===== config.mk =====
export PLATFORM = asap7
export DESIGN_NAME = mbe_rad4_seq_mult_flat
export DESIGN_NICKNAME = d
export VERILOG_FILES = /design/src/rtl/mbe_rad4_pkg.sv /design/src/rtl/mbe_rad4_seq_mult_if.sv /design/src/rtl/booth_encoder_rad4.sv /design/src/rtl/mbe_rad4_seq_mult.sv /design/src/flat_wrapper.sv
export SDC_FILE = /design/constraint.sdc
export NUM_CORES = 1
export LEC_CHECK = 0
export ABC_CLOCK_PERIOD_IN_PS = 1490
export BUFFER_PORTS_ARGS = -buffer_cell BUFx2_ASAP7_75t_R
export CAP_MARGIN = 0
export CORE_UTILIZATION = 45
export CORNER = BC
export DETAILED_ROUTE_END_ITERATION = 16
export PLACE_DENSITY = 0.64
export RECOVER_POWER = 25
export SLEW_MARGIN = 20
export SYNTH_ARGS = -nofsm -noshare
export SYNTH_HDL_FRONTEND = slang
export SYNTH_SLANG_ARGS = --single-unit

===== constraint.sdc =====
# times in ps, capacitances in fF
create_clock -name clk -period 1490 [get_ports clk]
set_input_delay 74.5 -clock clk [delete_from_list [all_inputs] [get_ports clk]]
set_output_delay 74.5 -clock clk [all_outputs]
set_load 1 [all_outputs]

===== src/rtl/mbe_rad4_pkg.sv =====
// Shared widths and FSM state type for the radix-4 modified-Booth sequential multiplier.
package mbe_rad4_pkg;
  localparam int A_W      = 11;
  localparam int B_W      = 11;
  localparam int P_W      = 22;
  localparam int N_DIGITS = 6;
  localparam int CNT_W    = 3;

  typedef enum logic [1:0] {
    IDLE = 2'd0,
    RUN  = 2'd1,
    DONE = 2'd2
  } state_e;
endpackage


===== src/rtl/mbe_rad4_seq_mult_if.sv =====
// Operand/product handshake bundle between a producer/consumer and the multiplier.
interface mbe_rad4_seq_mult_if;
  import mbe_rad4_pkg::*;

  logic                  in_valid;
  logic                  in_ready;
  logic signed [A_W-1:0] a;
  logic signed [B_W-1:0] b;
  logic                  out_valid;
  logic                  out_ready;
  logic [P_W-1:0]        p;
  logic                  busy;

  modport master (
    output in_valid, a, b, out_ready,
    input  in_ready, out_valid, p, busy
  );

  modport slave (
    input  in_valid, a, b, out_ready,
    output in_ready, out_valid, p, busy
  );
endinterface


===== src/rtl/booth_encoder_rad4.sv =====
// Radix-4 Booth digit encoder: selects 0, a or 2a (sign-extended) and flags negation.
module booth_encoder_rad4
  import mbe_rad4_pkg::*;
(
  input  logic           b_next,
  input  logic           b_n,
  input  logic           b_prev,
  input  logic [A_W-1:0] A,
  output logic           neg,
  output logic [A_W:0]   A_out
);
  logic one_sel;
  logic two_sel;

  assign one_sel = b_n ^ b_prev;
  assign two_sel = (b_next & ~b_n & ~b_prev) | (~b_next & b_n & b_prev);
  // Triplet 111 encodes zero, so it must not request negation.
  assign neg     = b_next & ~(b_n & b_prev);

  always_comb begin
    A_out = '0;
    if (one_sel) begin
      A_out = {A[A_W-1], A};
    end else if (two_sel) begin
      A_out = {A, 1'b0};
    end
  end
endmodule


===== src/rtl/mbe_rad4_seq_mult.sv =====
// Sequential signed 11x11 multiplier retiring one radix-4 Booth digit per clock.
module mbe_rad4_seq_mult
  import mbe_rad4_pkg::*;
(
  input logic                clk,
  input logic                rst,
  mbe_rad4_seq_mult_if.slave bus
);
  state_e                state_q, state_d;
  logic [CNT_W-1:0]      cnt_q, cnt_d;
  logic [A_W-1:0]        a_q, a_d;
  logic [B_W+1:0]        b_q, b_d;
  logic [P_W-1:0]        acc_q, acc_d;
  logic                  out_valid_q, out_valid_d;
  logic                  busy_q, busy_d;

  logic [B_W+1:0]        b_shift;
  logic [2:0]            trip;
  logic                  neg;
  logic [A_W:0]          a_out;
  logic [P_W-1:0]        pp_ext;
  logic [P_W-1:0]        pp;
  logic                  accept;
  logic                  out_hs;

  assign b_shift = b_q >> {cnt_q, 1'b0};
  assign trip    = b_shift[2:0];

  booth_encoder_rad4 u_enc (
    .b_next (trip[2]),
    .b_n    (trip[1]),
    .b_prev (trip[0]),
    .A      (a_q),
    .neg    (neg),
    .A_out  (a_out)
  );

  // Negate after widening: -(2 * -1024) does not fit the 12-bit encoder output.
  assign pp_ext = {{(P_W-A_W-1){a_out[A_W]}}, a_out};
  assign pp     = neg ? (~pp_ext + 1'b1) : pp_ext;

  assign accept = bus.in_valid && (state_q == IDLE);
  assign out_hs = out_valid_q && bus.out_ready;

  always_comb begin
    state_d = state_q;
    cnt_d   = cnt_q;
    a_d     = a_q;
    b_d     = b_q;
    acc_d   = acc_q;
    case (state_q)
      IDLE: begin
        if (accept) begin
          state_d = RUN;
          a_d     = bus.a;
          b_d     = {bus.b[B_W-1], bus.b, 1'b0};
          acc_d   = '0;
          cnt_d   = '0;
        end
      end
      RUN: begin
        acc_d = acc_q + (pp << {cnt_q, 1'b0});
        if (cnt_q == CNT_W'(N_DIGITS - 1)) begin
          state_d = DONE;
        end else begin
          cnt_d = cnt_q + CNT_W'(1);
        end
      end
      DONE: begin
        if (out_hs) begin
          state_d = IDLE;
        end
      end
      default: state_d = IDLE;
    endcase
    out_valid_d = (state_d == DONE);
    busy_d      = (state_d != IDLE);
  end

  always_ff @(posedge clk) begin
    if (rst) begin
      state_q     <= IDLE;
      cnt_q       <= '0;
      a_q         <= '0;
      b_q         <= '0;
      acc_q       <= '0;
      out_valid_q <= 1'b0;
      busy_q      <= 1'b0;
    end else begin
      state_q     <= state_d;
      cnt_q       <= cnt_d;
      a_q         <= a_d;
      b_q         <= b_d;
      acc_q       <= acc_d;
      out_valid_q <= out_valid_d;
      busy_q      <= busy_d;
    end
  end

  assign bus.in_ready  = (state_q == IDLE);
  assign bus.out_valid = out_valid_q;
  assign bus.p         = acc_q;
  assign bus.busy      = busy_q;
endmodule


===== src/flat_wrapper.sv =====
// flat-port wrapper written by rule: the top's interface ports become plain ports
module mbe_rad4_seq_mult_flat import mbe_rad4_pkg::*;
  (clk, rst, bus_in_valid, bus_a, bus_b, bus_out_ready, bus_in_ready, bus_out_valid, bus_p, bus_busy);
  mbe_rad4_seq_mult_if bus_i ();
  input logic clk;
  input logic rst;
  input wire logic [$bits(bus_i.in_valid)-1:0] bus_in_valid;
  input wire logic [$bits(bus_i.a)-1:0] bus_a;
  input wire logic [$bits(bus_i.b)-1:0] bus_b;
  input wire logic [$bits(bus_i.out_ready)-1:0] bus_out_ready;
  output wire logic [$bits(bus_i.in_ready)-1:0] bus_in_ready;
  output wire logic [$bits(bus_i.out_valid)-1:0] bus_out_valid;
  output wire logic [$bits(bus_i.p)-1:0] bus_p;
  output wire logic [$bits(bus_i.busy)-1:0] bus_busy;
  assign bus_i.in_valid = bus_in_valid;
  assign bus_i.a = bus_a;
  assign bus_i.b = bus_b;
  assign bus_i.out_ready = bus_out_ready;
  assign bus_in_ready = bus_i.in_ready;
  assign bus_out_valid = bus_i.out_valid;
  assign bus_p = bus_i.p;
  assign bus_busy = bus_i.busy;
  mbe_rad4_seq_mult u_core (.clk(clk), .rst(rst), .bus(bus_i));
endmodule

**After elaboration in Yosys (flattened, before gate mapping)**

Index checks and enable logic that the tools add are counted.

- Output and inout port bits: 25
- Logic and storage cells: 51
- Flip-flop bits (word level): 51

- Mux-type cells: 12
- Bitwise operators: 13
- Shift-type cells: 2
- Reduce and logical (&&, ||, !) cells: 8
- Eq/ne operators: 6
- Add/sub/neg operators: 3

Operator list:

| operator | count |
|---|---|
| 2-to-1 mux 22 bit | 2 |
| case mux 22 bit (2 select lines) | 1 |
| 2-to-1 mux 12 bit | 2 |
| adder 22 x 1 -> 22 bit (second input constant) | 1 |
| adder 22 bit | 1 |
| inverter 22 bit | 1 |
| left shift 22 x 4 -> 22 bit | 1 |
| >> shifter 13 x 4 -> 3 bit | 1 |
| AND 1 bit | 6 |
| 2-to-1 mux 2 bit | 3 |
| 2-to-1 mux 3 bit | 2 |
| case mux 2 bit (3 select lines) | 1 |
| case mux 3 bit (2 select lines) | 1 |
| == test 2 bit (second input constant) | 2 |
| inverter 1 bit | 4 |
| AND reduction 2 bit | 2 |
| nonzero test 2 bit | 2 |
| adder 3 x 1 -> 3 bit (second input constant) | 1 |
| == test 3 bit (second input constant) | 1 |
| AND reduction 3 bit | 1 |
| == test 2 x 1 -> 1 bit (second input constant) | 1 |
| logical AND 1 bit | 2 |
| zero test 2 bit | 1 |
| inequality test 2 x 1 -> 1 bit (second input constant) | 1 |
| other kinds (3) | 3 |

**Depth between registers and ports, before layout**

Gate-level depths: netlist of run 1.

- Word-level depth: 13
- Gate-level depth with buffers: 22
- Gate-level depth less buffers: 19

**By module**

From an unflattened synthesis of run 1, not the netlist that was laid out.

- Cells, all modules: 756
- Area, all modules: 88.311 µm²

Modules (own cells, without submodules):

| module | area each (µm²) | instances | cells an instance |
|---|---|---|---|
| mbe_rad4_seq_mult | 81.867 | 1 | 690 |
| booth_encoder_rad4 | 6.444 | 1 | 66 |

**Worst setup path after synthesis of run 1**

OpenSTA, ideal clock, no wires.

- Kind: register to register
- Start point: register u_core.cnt_q[1]
- End point: register u_core.acc_q[19], in the netlist u_core.bus.p[19]
- Arrival: 529.6 ps
- Cell stages (with the launch flop): 23
- Setup slack: 950.0 ps
- Setup time: 10.3 ps
- Clock period less this slack: 540.0 ps
- Buffers on the path: 3
- Cell sequence: DFFHQNx1 BUFx3 AND2x2 AO211x2 AOI22x1 BUFx2 BUFx2 XNOR2x2 OR4x1 AND3x1 MAJx2 NOR2x1 FAx1 MAJx2 MAJx2 OA221x2 OR3x1 OA211x2 OA211x2 OA21x2 OA21x2 AND5x1 OR4x1

- Cells in the longest elaborated chain, start to end: 13
- Elaborated cells on any way between the ends: 21
- Those cells by class: add/sub: 2; shift: 2; mux: 4; bitwise: 13

Ends and longest elaborated chain:

| element | line | text |
|---|---|---|
| start, declared | mbe_rad4_seq_mult.sv:10 | `logic [CNT_W-1:0] cnt_q, cnt_d;` |
| start signal, assigned | mbe_rad4_seq_mult.sv:91 | `cnt_q <= cnt_d;` |
| >> shifter 13 x 4 -> 3 bit | mbe_rad4_seq_mult.sv:26 | `assign b_shift = b_q >> {cnt_q, 1'b0};` |
| inverter 1 bit | booth_encoder_rad4.sv:16 | `assign two_sel = (b_next & ~b_n & ~b_prev) \| (~b_next & b_n & b_prev);` |
| AND 1 bit (2 in a row) | booth_encoder_rad4.sv:16 |  |
| OR 1 bit | booth_encoder_rad4.sv:16 |  |
| 2-to-1 mux 12 bit | booth_encoder_rad4.sv:24 | `end else if (two_sel) begin` |
| 2-to-1 mux 12 bit | booth_encoder_rad4.sv:22 | `if (one_sel) begin` |
| inverter 22 bit | mbe_rad4_seq_mult.sv:40 | `assign pp = neg ? (~pp_ext + 1'b1) : pp_ext;` |
| adder 22 x 1 -> 22 bit | mbe_rad4_seq_mult.sv:40 |  |
| 2-to-1 mux 22 bit | mbe_rad4_seq_mult.sv:40 |  |
| left shift 22 x 4 -> 22 bit * | mbe_rad4_seq_mult.sv:62 | `acc_d = acc_q + (pp << {cnt_q, 1'b0});` |
| adder 22 bit * | mbe_rad4_seq_mult.sv:62 |  |
| case mux 22 bit (2 select lines) * | mbe_rad4_seq_mult.sv:51 | `case (state_q)` |
| end signal, assigned | mbe_rad4_seq_mult.sv:86 | `acc_q <= '0;` |
| end signal, assigned | mbe_rad4_seq_mult.sv:94 | `acc_q <= acc_d;` |
| end, declared | mbe_rad4_seq_mult.sv:13 | `logic [P_W-1:0] acc_q, acc_d;` |

Mark *: on every way between the ends. The rest lies on a longest branch, timed or not.
A chain may end at the register's enable or synchronous reset.

**Worst setup path in the final report of run 1**

- Start point: register u_core.cnt_q[2]
- End point: register u_core.acc_q[19], in the netlist u_core.bus.p[19]

The elaborated chain is that of the path after synthesis.

==> results.ini, run 1 <==
[status]
status = finished, final reports clean

[detailed_routing]
vias = 6595
first_pass_iters = 4
detail-route-antenna-nets = 0
wl_m2_um = 738
routedWlPerCell_um = 2.283
drt_iter0_drc = 215
wl_m4_um = 120
drc = 0
highest_layer = M5
wl_um = 1842
via_per_inst = 8.172
wl_m3_um = 950

[power]
switchingPower_mw = 0.1024
total_power_mw = 0.2389
clkPwrFrac = 0.132
vdd_drop_max_uv = 812.0
seqPwrFrac = 0.272
switching_share = 0.4288
leakage_nw = 56.10
p_comb_frac = 0.595
p_int_mw = 0.1364
power_density_nw_per_um2 = 2766

[floorplan]
core_area_um2 = 183.0
die-height_um = 15.59
die_area_um2 = 243.1
start_util = 0.4543
pin_count = 51
dieWidth_um = 15.59
rows = 50

[timing]
period_needed_ps = 724.0
grt_setup_unrepaired = no
slew_violations = 0
clock_skew_ps = 3.885
fin_crit_sh = 0.4859
setup_viol = 0
fin_setup_tns_ps = 0
worst_slack_ps = 766.0
fmax_ghz = 1.381
worstMarginPinSlew_ps = 218.5
slew_headroom = 0.3171
hold_viol = 0

[yosys]
synth_top_area_share = 0.1754
yosys.area.top_type = DFFHQNx1
synthMostInstantiatedCell = INVx1
synth_area_um2 = 83.14
ys_async_sr_fraction = 0
netlist_top_cells_area = DFFHQNx1 18%, OA211x2 6.2%, AO21x1 6.0%
yosysWarningCount = 1
synth_commonest_cells = 61 x INVx1, 57 x AO21x1, 50 x DFFHQNx1, 48 x NAND2x1, 45 x BUFx2
syn_area_per_cell_um2 = 0.1181
ys_seq_area_frac = 0.1754
synth_cells = 704
synthDistinctLibCells = 45
synth_fp_nets = 731
synthFlopType = DFFHQNx1
ys_ff_latch = 50

[clocking]
insertion_delay_ps = 48
ctsResizeCount = 0
cts_root_buffer = BUFx4
path_clk_slew_ps = 26
h-tree-depth = 2
cts_buffers = 5
cts.sinks = 50
cts_tree = built
clockBufferDepth = 2
post_cts.repair.setup_buffers = 0
ctsHoldBuffers = 0

[worst_setup_path]
rr_startpoint = u_core.cnt_q[2]$_SDFFE_PP0P_
cp-startpoint = u_core.cnt_q[2]$_SDFFE_PP0P_
critPathCaptureType = flop
worstPathArrival_ps = 771
reg2reg_depth = 17
startpoint_type = flop
ff2ff_setup_slack_ps = 766
cp.required_ps = 1537
path_max_fanout = 30
reg2reg_to = u_core.bus.p[19]$_SDFFE_PP0P_
path_class = reg -> reg

[placement]
place_inst = 799
dp_slack_ps = 770.2
globalplace.congestion = 0.5864
port-buffer-count = 50
dpl.hpwl_um = 1405

[run]
cap_violations = 0

[grt]
grt_max_degree = 38
track_usage = 0.08983
grt_pass1_wl_um = 2892
grt_pass1_vias = 5854
overflow = 0

[min_path]
hp-class = in -> reg
min_from = bus_a[1]
hold_path_depth = 2
holdPathEnd = u_core.a_q[1]$_SDFFE_PP0P_

[cells_and_area]
num-nets-final = 733
area_growth_pct = 3.876
nFillCells = 944
postLayoutCoreUtil = 0.4720
stdcell_count = 807
multi_input_area_um2 = 61.41
seq_area_um2 = 14.58
drive_gt1_frac = 0.3975
num_antenna_cells = 0

-- power by group through the flow --
stage	Clock, mW	Combinational, mW	Sequential, mW
after floorplan	0	0.134	0.0631
after global placement	0	0.140	0.0669
after detailed placement	0	0.141	0.0670
after CTS	0.0318	0.142	0.0650
after global routing	0.0334	0.148	0.0655
final	0.0316	0.142	0.0651
-- stage by stage --
| step | hold slack [ps] | cell area [µm²] |
|---|---|---|
| 6_report | 43.72 | 86.36 |
| 5_1_grt | 41.85 | 86.36 |
| 4_1_cts | 43.30 | 86.36 |
| 3_5_place_dp | 49.37 | 85.28 |
| 3_3_place_gp | 49.03 | 85.28 |
| 2_1_floorplan | 45.60 | 83.14 |
-- logic make-up after synthesis --
family	count (synthesis)	share of synthesized area
AO/OA/AOI/OAI	255	0.3844
adder cells (fa/ha/maj)	20	0.03244
AND/OR/NAND/NOR	225	0.2503
XOR/XNOR	37	0.07155
buffers and inverters	117	0.08593
flip-flops	50	0.1754
-- critical path, cell delays in order, from the launching register on --
cell and delay (ps):
DFFHQNx1 112, INVx1 76, OA211x2 58, AO221x1 62, AO22x2 48, AOI211x1 39, AOI211x1 28, AO32x1 38
OR2x2 24, OA21x2 16, AO21x1 38, XNOR2x1 29, OR4x1 27, OA211x2 28, OA21x2 24, OA21x2 22
AND5x1 19, OR4x1 26
-- final cells by class --
type / instances / area share
clock buffer: 5 / 0.005909
clock inverter: 3 / 0.006585
inverter: 62 / 0.03157
multi-input combinational: 537 / 0.7111
sequential: 50 / 0.1688
tap: 100 / 0.03377
timing repair buffer: 50 / 0.04221
-- metal layers --
metal  GRT usage  vias to the layer above
M5       0.01607                        0
M6             0                        0
M3        0.1919                      336
M2        0.2075                     3659
M4       0.01707                       35
M7             0                        -
M1             -                     2565
-- flip-flops by register name, indices dropped and copies added, names as in the netlist --
signal	flops
u_core.a_q	11
u_core.b_q	11
u_core.bus.busy	1
u_core.bus.p	22
u_core.cnt_q	3
u_core.state_q	2
-- layout by cell type, fill, tap and decap left out, types with 2 or more instances in the layout --
cell	n
AND2x2	35
AND3x1	22
AND4x1	15
AND5x1	8
AO211x2	5
AO21x1	57
AO221x1	8
AO22x1	3
AO31x2	3
AO32x1	3
AOI211x1	13
AOI21x1	17
AOI221x1	8
AOI22x1	10
BUFx2	50
BUFx4	5
DFFHQNx1	50
INVx1	61
MAJx2	19
NAND2x1	48
NAND3x1	2
NOR2x1	27
NOR3x1	3
OA211x2	44
OA21x2	43
OA221x2	3
OA222x2	2
OA22x2	7
OA31x2	6
OAI21x1	15
OAI22x1	6
OR2x2	16
OR3x1	32
OR4x1	15
XNOR2x2	31
XOR2x2	5
-- how the worst max path moves through the flow --
| stage | to | slack, ps | depth (start not counted) |
|---|---|---|---|
| CTS | u_core.bus.p[19]$_SDFFE_PP0P_ | 773 | 17 |
| global placement | u_core.bus.p[19]$_SDFFE_PP0P_ | 783 | 17 |
| floorplan | u_core.bus.p[19]$_SDFFE_PP0P_ | 950 | 22 |
| detailed placement | u_core.bus.p[19]$_SDFFE_PP0P_ | 770 | 17 |
| finish | u_core.bus.p[19]$_SDFFE_PP0P_ | 766 | 17 |
| global route | u_core.bus.p[19]$_SDFFE_PP0P_ | 744 | 17 |
(Power assumes the default switching activity.)
==> run 2, diff against run 1 <==
--- a/config.mk
+++ b/config.mk
@@ -5,13 +5,14 @@
 export SDC_FILE = /design/constraint.sdc
 export NUM_CORES = 1
 export LEC_CHECK = 0
-export ABC_CLOCK_PERIOD_IN_PS = 1490
+export ABC_AREA = 1
+export ABC_CLOCK_PERIOD_IN_PS = 650
 export BUFFER_PORTS_ARGS = -buffer_cell BUFx2_ASAP7_75t_R
 export CAP_MARGIN = 0
 export CORE_UTILIZATION = 45
 export CORNER = BC
 export DETAILED_ROUTE_END_ITERATION = 16
-export PLACE_DENSITY = 0.64
+export PLACE_DENSITY = 0.66
 export RECOVER_POWER = 25
 export SLEW_MARGIN = 20
 export SYNTH_ARGS = -nofsm -noshare
==> constraint.sdc (replaced) <==
# times in ps, capacitances in fF
create_clock -name clk -period 650 [get_ports clk]
set_input_delay 32.5 -clock clk [delete_from_list [all_inputs] [get_ports clk]]
set_output_delay 32.5 -clock clk [all_outputs]
set_load 1 [all_outputs]
==> results.ini, run 2 <==
[cells_and_area]
num_antenna_cells = 0
largest_register_ff_count = 22
num-nets-final = 915
finalInstanceArea_um2 = 98.60
area_growth_pct = 6.773
nFillCells = 1125
mostFrequentLayoutCells = 114 x INVx1, 110 x AOI21x1, 108 x NAND2x1, 104 x OAI21x1, 89 x NOR2x1
final_common_cell = INVx1
drive_gt1_frac = 0.2655

[clocking]
path_clk_slew_ps = 27
post_cts.repair.setup_buffers = 0
cts_root_buffer = BUFx4
cts.sinks = 50
clockBufferDepth = 2
ctsResizeCount = 0
h-tree-depth = 2
insertion_delay_ps = 49
cts_buffers = 5
cts_tree = built

[placement]
globalplace.congestion = 0.5747
dpl.hpwl_um = 1466
dp_slack_ps = 46.57
port-buffer-count = 50
placement.cell_area_um2 = 96.14

[worst_setup_path]
critPathCaptureType = flop
startpoint_type = flop
worstPathArrival_ps = 637
path_max_fanout = 27
cp.required_ps = 686
path_class = reg -> reg

[floorplan]
rows = 52
die-height_um = 16.33
start_util = 0.4614
pin_count = 51
core_area_um2 = 200.2
die_area_um2 = 266.5
dieWidth_um = 16.33

[detailed_routing]
via_per_inst = 6.715
first_pass_iters = 3
wl_um = 1779
drt_iter0_drc = 82
vias = 6668
detail-route-antenna-nets = 0
routedWlPerCell_um = 1.792
drc = 0

[run]
cap_violations = 0

[timing]
grt_setup_unrepaired = no
setup_viol = 0
fin_setup_tns_ps = 0
worstMarginPinSlew_ps = 168.9
fin_crit_sh = 0.9252
worst_slack_ps = 48.59
fmax_ghz = 1.663
period_needed_ps = 601.4
fin_hold_ws_ps = 7.442
slew_headroom = 0.4721
slew_violations = 0
clock_skew_ps = 4.966
hold_viol = 0

[yosys]
synth_cells = 836
synth_xor_area_frac = 0.02084
synth_area_um2 = 92.35
synth_fp_nets = 863
synth_top_area_share = 0.1579
synth-adder-area-share = 0.002210
synthMostInstantiatedCell = INVx1
syn_area_per_cell_um2 = 0.1105
ys_async_sr_fraction = 0
ys_seq_area_frac = 0.1579
synth_compound_area_frac = 0.3628
yosysWarningCount = 1
synthDistinctLibCells = 34
synth_comb_area_leader = compound AO/OA/AOI/OAI gates
ys_ff_latch = 50
synthSimpleGateAreaFrac = 0.3552
synth_commonest_cells = 114 x INVx1, 110 x AOI21x1, 108 x NAND2x1, 104 x OAI21x1, 89 x NOR2x1
yosys.area.top_type = DFFHQNx1
synthFlopType = DFFHQNx1
netlist_top_cells_area = DFFHQNx1 16%, AOI21x1 14%, OAI21x1 13%

[grt]
grt_max_degree = 32
grt_pass1_vias = 6329
grt_pass1_wl_um = 2931
overflow = 0
track_usage = 0.08375

[power]
switchingPower_mw = 0.2586
clkPwrFrac = 0.141
vdd_drop_max_uv = 1518
switching_share = 0.4988
seqPwrFrac = 0.264
leakage_nw = 62.64
p_comb_frac = 0.595
power_density_nw_per_um2 = 5257
p_int_mw = 0.2598

[min_path]
hp-class = in -> reg

[status]
status = finished, final reports clean

## run 2: cell count changes after synthesis, moves of 21 or more
cell	previous run	this run
OA211x2	44	2
NAND3x1	2	29
XNOR2x2	31	0
NAND2x1	48	108
NOR2x1	27	89
BUFx2	45	21
INVx1	61	114
OR3x1	32	0
OAI21x1	15	104
NAND2x2	0	21
AO21x1	57	24
AOI21x1	17	110
## run 2: per-stage QoR
step | total power [mW] | util | cells
3_5_place_dp | 0.4481 | 0.4803 | 963
3_3_place_gp | 0.4472 | 0.4803 | 963
2_1_floorplan | 0.4208 | - | 836
5_1_grt | 0.5389 | 0.4926 | 993
4_1_cts | 0.5220 | 0.4926 | 993
6_report | 0.5184 | 0.4926 | 993
## run 2: layer usage
| layer | track usage | wire (µm) | part of all wire | up-vias |
|---|---|---|---|---|
| M2 | 0.1911 | 731 | 0.41 | 3649 |
| M4 | 0.01734 | 99 | 0.056 | 27 |
| M6 | 0 | 0 | 0 | 0 |
| M7 | 0 | 0 | 0 | - |
| M3 | 0.1808 | 921 | 0.52 | 184 |
| M5 | 0.01277 | 27 | 0.015 | 0 |
| M1 | - | - | - | 2808 |
## run 2: cells by family (layout without fill, tap and decap cells)
logic type | Yosys count | in the layout
adders and majority gates | 1 | 1
buffers and inverters | 160 | 213
AOI/OAI and AO/OA | 298 | 298
and+or+nand+nor | 315 | 315
xor gates and xnor gates | 12 | 12
DFF | 50 | 50
## run 2: final timing paths
check	startpoint	end	slack (ps)	cells past startpoint
setup / recovery	u_core.cnt_q[1]$_SDFFE_PP0P_	u_core.bus.p[15]$_SDFFE_PP0P_	49	26
hold reg to reg	u_core.b_q[7]$_SDFFE_PP0P_	u_core.b_q[7]$_SDFFE_PP0P_	52	2
setup reg to reg	u_core.cnt_q[1]$_SDFFE_PP0P_	u_core.bus.p[15]$_SDFFE_PP0P_	49	26
hold / removal	bus_a[4]	u_core.a_q[4]$_SDFFE_PP0P_	7	3
## run 2: area by class of cell
cell class | count | area, µm² | share of cell area
Sequential cell | 50 | 14.58 | 0.1479
Clock buffer | 5 | 0.5103 | 0.005175
Tap cell | 104 | 3.033 | 0.03076
Timing Repair Buffer | 79 | 5.861 | 0.05944
Inverter | 126 | 5.832 | 0.05915
Multi-Input combinational cell | 626 | 68.44 | 0.6941
Clock inverter | 3 | 0.3499 | 0.003549
## run 2: timing repair
item	CTS	global route
endpoints found under the hold margin	22	0
setup endpoints to repair	0	0
hold buffers	22	0
## run 2: power groups by stage
stage	clock (mW)	combinational (mW)	sequential [mW]
2_1_floorplan	0	0.282	0.139
3_3_place_gp	0	0.306	0.142
3_5_place_dp	0	0.306	0.142
4_1_cts	0.0752	0.310	0.137
5_1_grt	0.0781	0.323	0.138
6_report	0.0729	0.308	0.137
## run 2: critical path: stages, from the launching register on
cell      delay, ps
DFFHQNx1         75
INVx5            42
NOR2x1           20
OA21x2           20
INVx1             8
NAND2x1          15
NAND2x2          30
AND2x2           45
INVx1            35
NAND2x1          21
OAI21x1          13
NAND2x1          14
NOR2x1           20
AND2x2           25
NAND2x1          10
OAI21x1          15
FAx1             29
NOR3x1           24
OAI21x1          21
OAI21x1          15
NAND3x1          19
AOI21x1          12
INVx1            10
NAND2x1          10
AOI21x1          12
OAI21x1          12
AOI21x1           9
==> run 3, diff against run 2 <==
--- a/config.mk
+++ b/config.mk
@@ -6,13 +6,14 @@
 export NUM_CORES = 1
 export LEC_CHECK = 0
 export ABC_AREA = 1
-export ABC_CLOCK_PERIOD_IN_PS = 650
+export ABC_CLOCK_PERIOD_IN_PS = 590
 export BUFFER_PORTS_ARGS = -buffer_cell BUFx2_ASAP7_75t_R
 export CAP_MARGIN = 0
+export CORE_ASPECT_RATIO = 0.6
 export CORE_UTILIZATION = 45
 export CORNER = BC
 export DETAILED_ROUTE_END_ITERATION = 16
-export PLACE_DENSITY = 0.66
+export PLACE_DENSITY = 0.63
 export RECOVER_POWER = 25
 export SLEW_MARGIN = 20
 export SYNTH_ARGS = -nofsm -noshare
==> constraint.sdc (replaced) <==
# times in ps, capacitances in fF
create_clock -name clk -period 590 [get_ports clk]
set_input_delay 59 -clock clk [delete_from_list [all_inputs] [get_ports clk]]
set_output_delay 59 -clock clk [all_outputs]
set_load 1 [all_outputs]
==> results.ini, run 3 (synthesized netlist as in run 2, its figures left out) <==
[cells_and_area]
mostFrequentLayoutCells = 114 x INVx1, 110 x AOI21x1, 108 x NAND2x1, 104 x OAI21x1, 89 x NOR2x1
area_growth_pct = 4.736
largest_register_ff_count = 22
drive_gt1_frac = 0.2494
final_common_cell = INVx1
num_antenna_cells = 0
postLayoutCoreUtil = 0.4849
num-nets-final = 896

[worst_setup_path]
path_max_fanout = 10
cp.required_ps = 625
path_class = reg -> reg
cp-startpoint = u_core.cnt_q[0]$_SDFFE_PP0P_
worstPathArrival_ps = 599
critPathCaptureType = flop
cpMaxStageDelayCell = DFFHQNx1
rr_startpoint = u_core.cnt_q[0]$_SDFFE_PP0P_
reg2reg_depth = 28
startpoint_type = flop
cp_common_cell = NOR2x1
cpPeakStageDelay_ps = 57

[detailed_routing]
wl_m4_um = 177
wl_um = 1944
vias = 6797
wl_m2_um = 1039
drt_iter0_drc = 82
detail-route-antenna-nets = 0
via_per_inst = 7.155
routedWlPerCell_um = 2.046
drc = 0
wl_m3_um = 697
first_pass_iters = 3

[power]
power_density_nw_per_um2 = 5905
clkPwrFrac = 0.135
vdd_drop_max_uv = 1764
switching_share = 0.4991
p_comb_frac = 0.603
seqPwrFrac = 0.262
switchingPower_mw = 0.2851
leakage_nw = 61.88
total_power_mw = 0.5712
p_int_mw = 0.2860

[floorplan]
start_util = 0.4630
core_area_um2 = 199.5
die-height_um = 13.10
pin_count = 51
die_area_um2 = 268.4
rows = 40
dieWidth_um = 20.49

[clocking]
ctsResizeCount = 0
insertion_delay_ps = 48
h-tree-depth = 2
cts.sinks = 50
cts_buffers = 5
path_clk_slew_ps = 24
ctsHoldBuffers = 0
clockBufferDepth = 2
cts_root_buffer = BUFx4
post_cts.repair.setup_buffers = 0
cts_tree = built

[grt]
grt_max_degree = 32
overflow = 0
grt_pass1_vias = 5767
grt_pass1_wl_um = 3018
track_usage = 0.09085

[timing]
slew_violations = 0
period_needed_ps = 563.5
slew_headroom = 0.4583
worstMarginPinSlew_ps = 173.3
fin_setup_tns_ps = 0
hold_viol = 0
fin_crit_sh = 0.9551
fin_hold_ws_ps = 22.99
worst_slack_ps = 26.47
grt_setup_unrepaired = no
fmax_ghz = 1.775
clock_skew_ps = 3.451
setup_viol = 0

[min_path]
hold_path_depth = 2
hp-class = in -> reg
min_from = bus_b[5]

[placement]
port-buffer-count = 50
dp_slack_ps = 34.58
globalplace.congestion = 0.5740
dpl.hpwl_um = 1618

[status]
status = finished, final reports clean

[run]
cap_violations = 0

## run 3: metrics by stage
step           instance area, µm²  instances
4_1_cts                     96.72        950
5_1_grt                     96.72        950
3_5_place_dp                95.70        942
2_1_floorplan               92.35        836
6_report                    96.72        950
3_3_place_gp                95.70        942
## run 3: power groups by stage
| stage | Clock [mW] | Sequential, mW | Combinational, mW |
|---|---|---|---|
| CTS | 0.0784 | 0.150 | 0.344 |
| detailed placement | 0 | 0.155 | 0.344 |
| floorplan | 0 | 0.153 | 0.310 |
| finish | 0.0770 | 0.150 | 0.344 |
| global route | 0.0828 | 0.150 | 0.361 |
| global placement | 0 | 0.155 | 0.343 |
## run 3: worst paths after layout
check / to / slack (ps)
max: u_core.bus.p[15]$_SDFFE_PP0P_ / 26
min: u_core.b_q[6]$_SDFFE_PP0P_ / 23
max reg2reg: u_core.bus.p[15]$_SDFFE_PP0P_ / 26
min reg2reg: u_core.b_q[9]$_SDFFE_PP0P_ / 51
## run 3: worst max-delay path: cells and delay by family (launching register included)
| kind | cells | cell delay, ps |
|---|---|---|
| adders and majority gates | 1 | 30 |
| buffers and inverters | 4 | 64 |
| xor gates and xnor gates | 1 | 30 |
| DFF | 1 | 57 |
| and+or+nand+nor | 14 | 258 |
| AOI/OAI and AO/OA | 8 | 103 |
## run 3: area by class of cell
class | instances | area [µm²]
Clock buffer | 6 | 0.6269
Clock inverter | 2 | 0.3937
Fill cell | 1155 | 102.7
Inverter | 126 | 5.832
Multi-Input combinational cell | 626 | 68.44
Sequential cell | 50 | 14.58
Tap cell | 80 | 2.333
Timing Repair Buffer | 60 | 4.520
## run 3: per-layer routing
metal  up-vias  global-route usage  share of wire
M6           0                   0              0
M7           -                   0              0
M5           0             0.01522          0.015
M4          32             0.02321          0.091
M1        2769                   -              -
M2        3693              0.2796           0.53
M3         303              0.1298           0.36
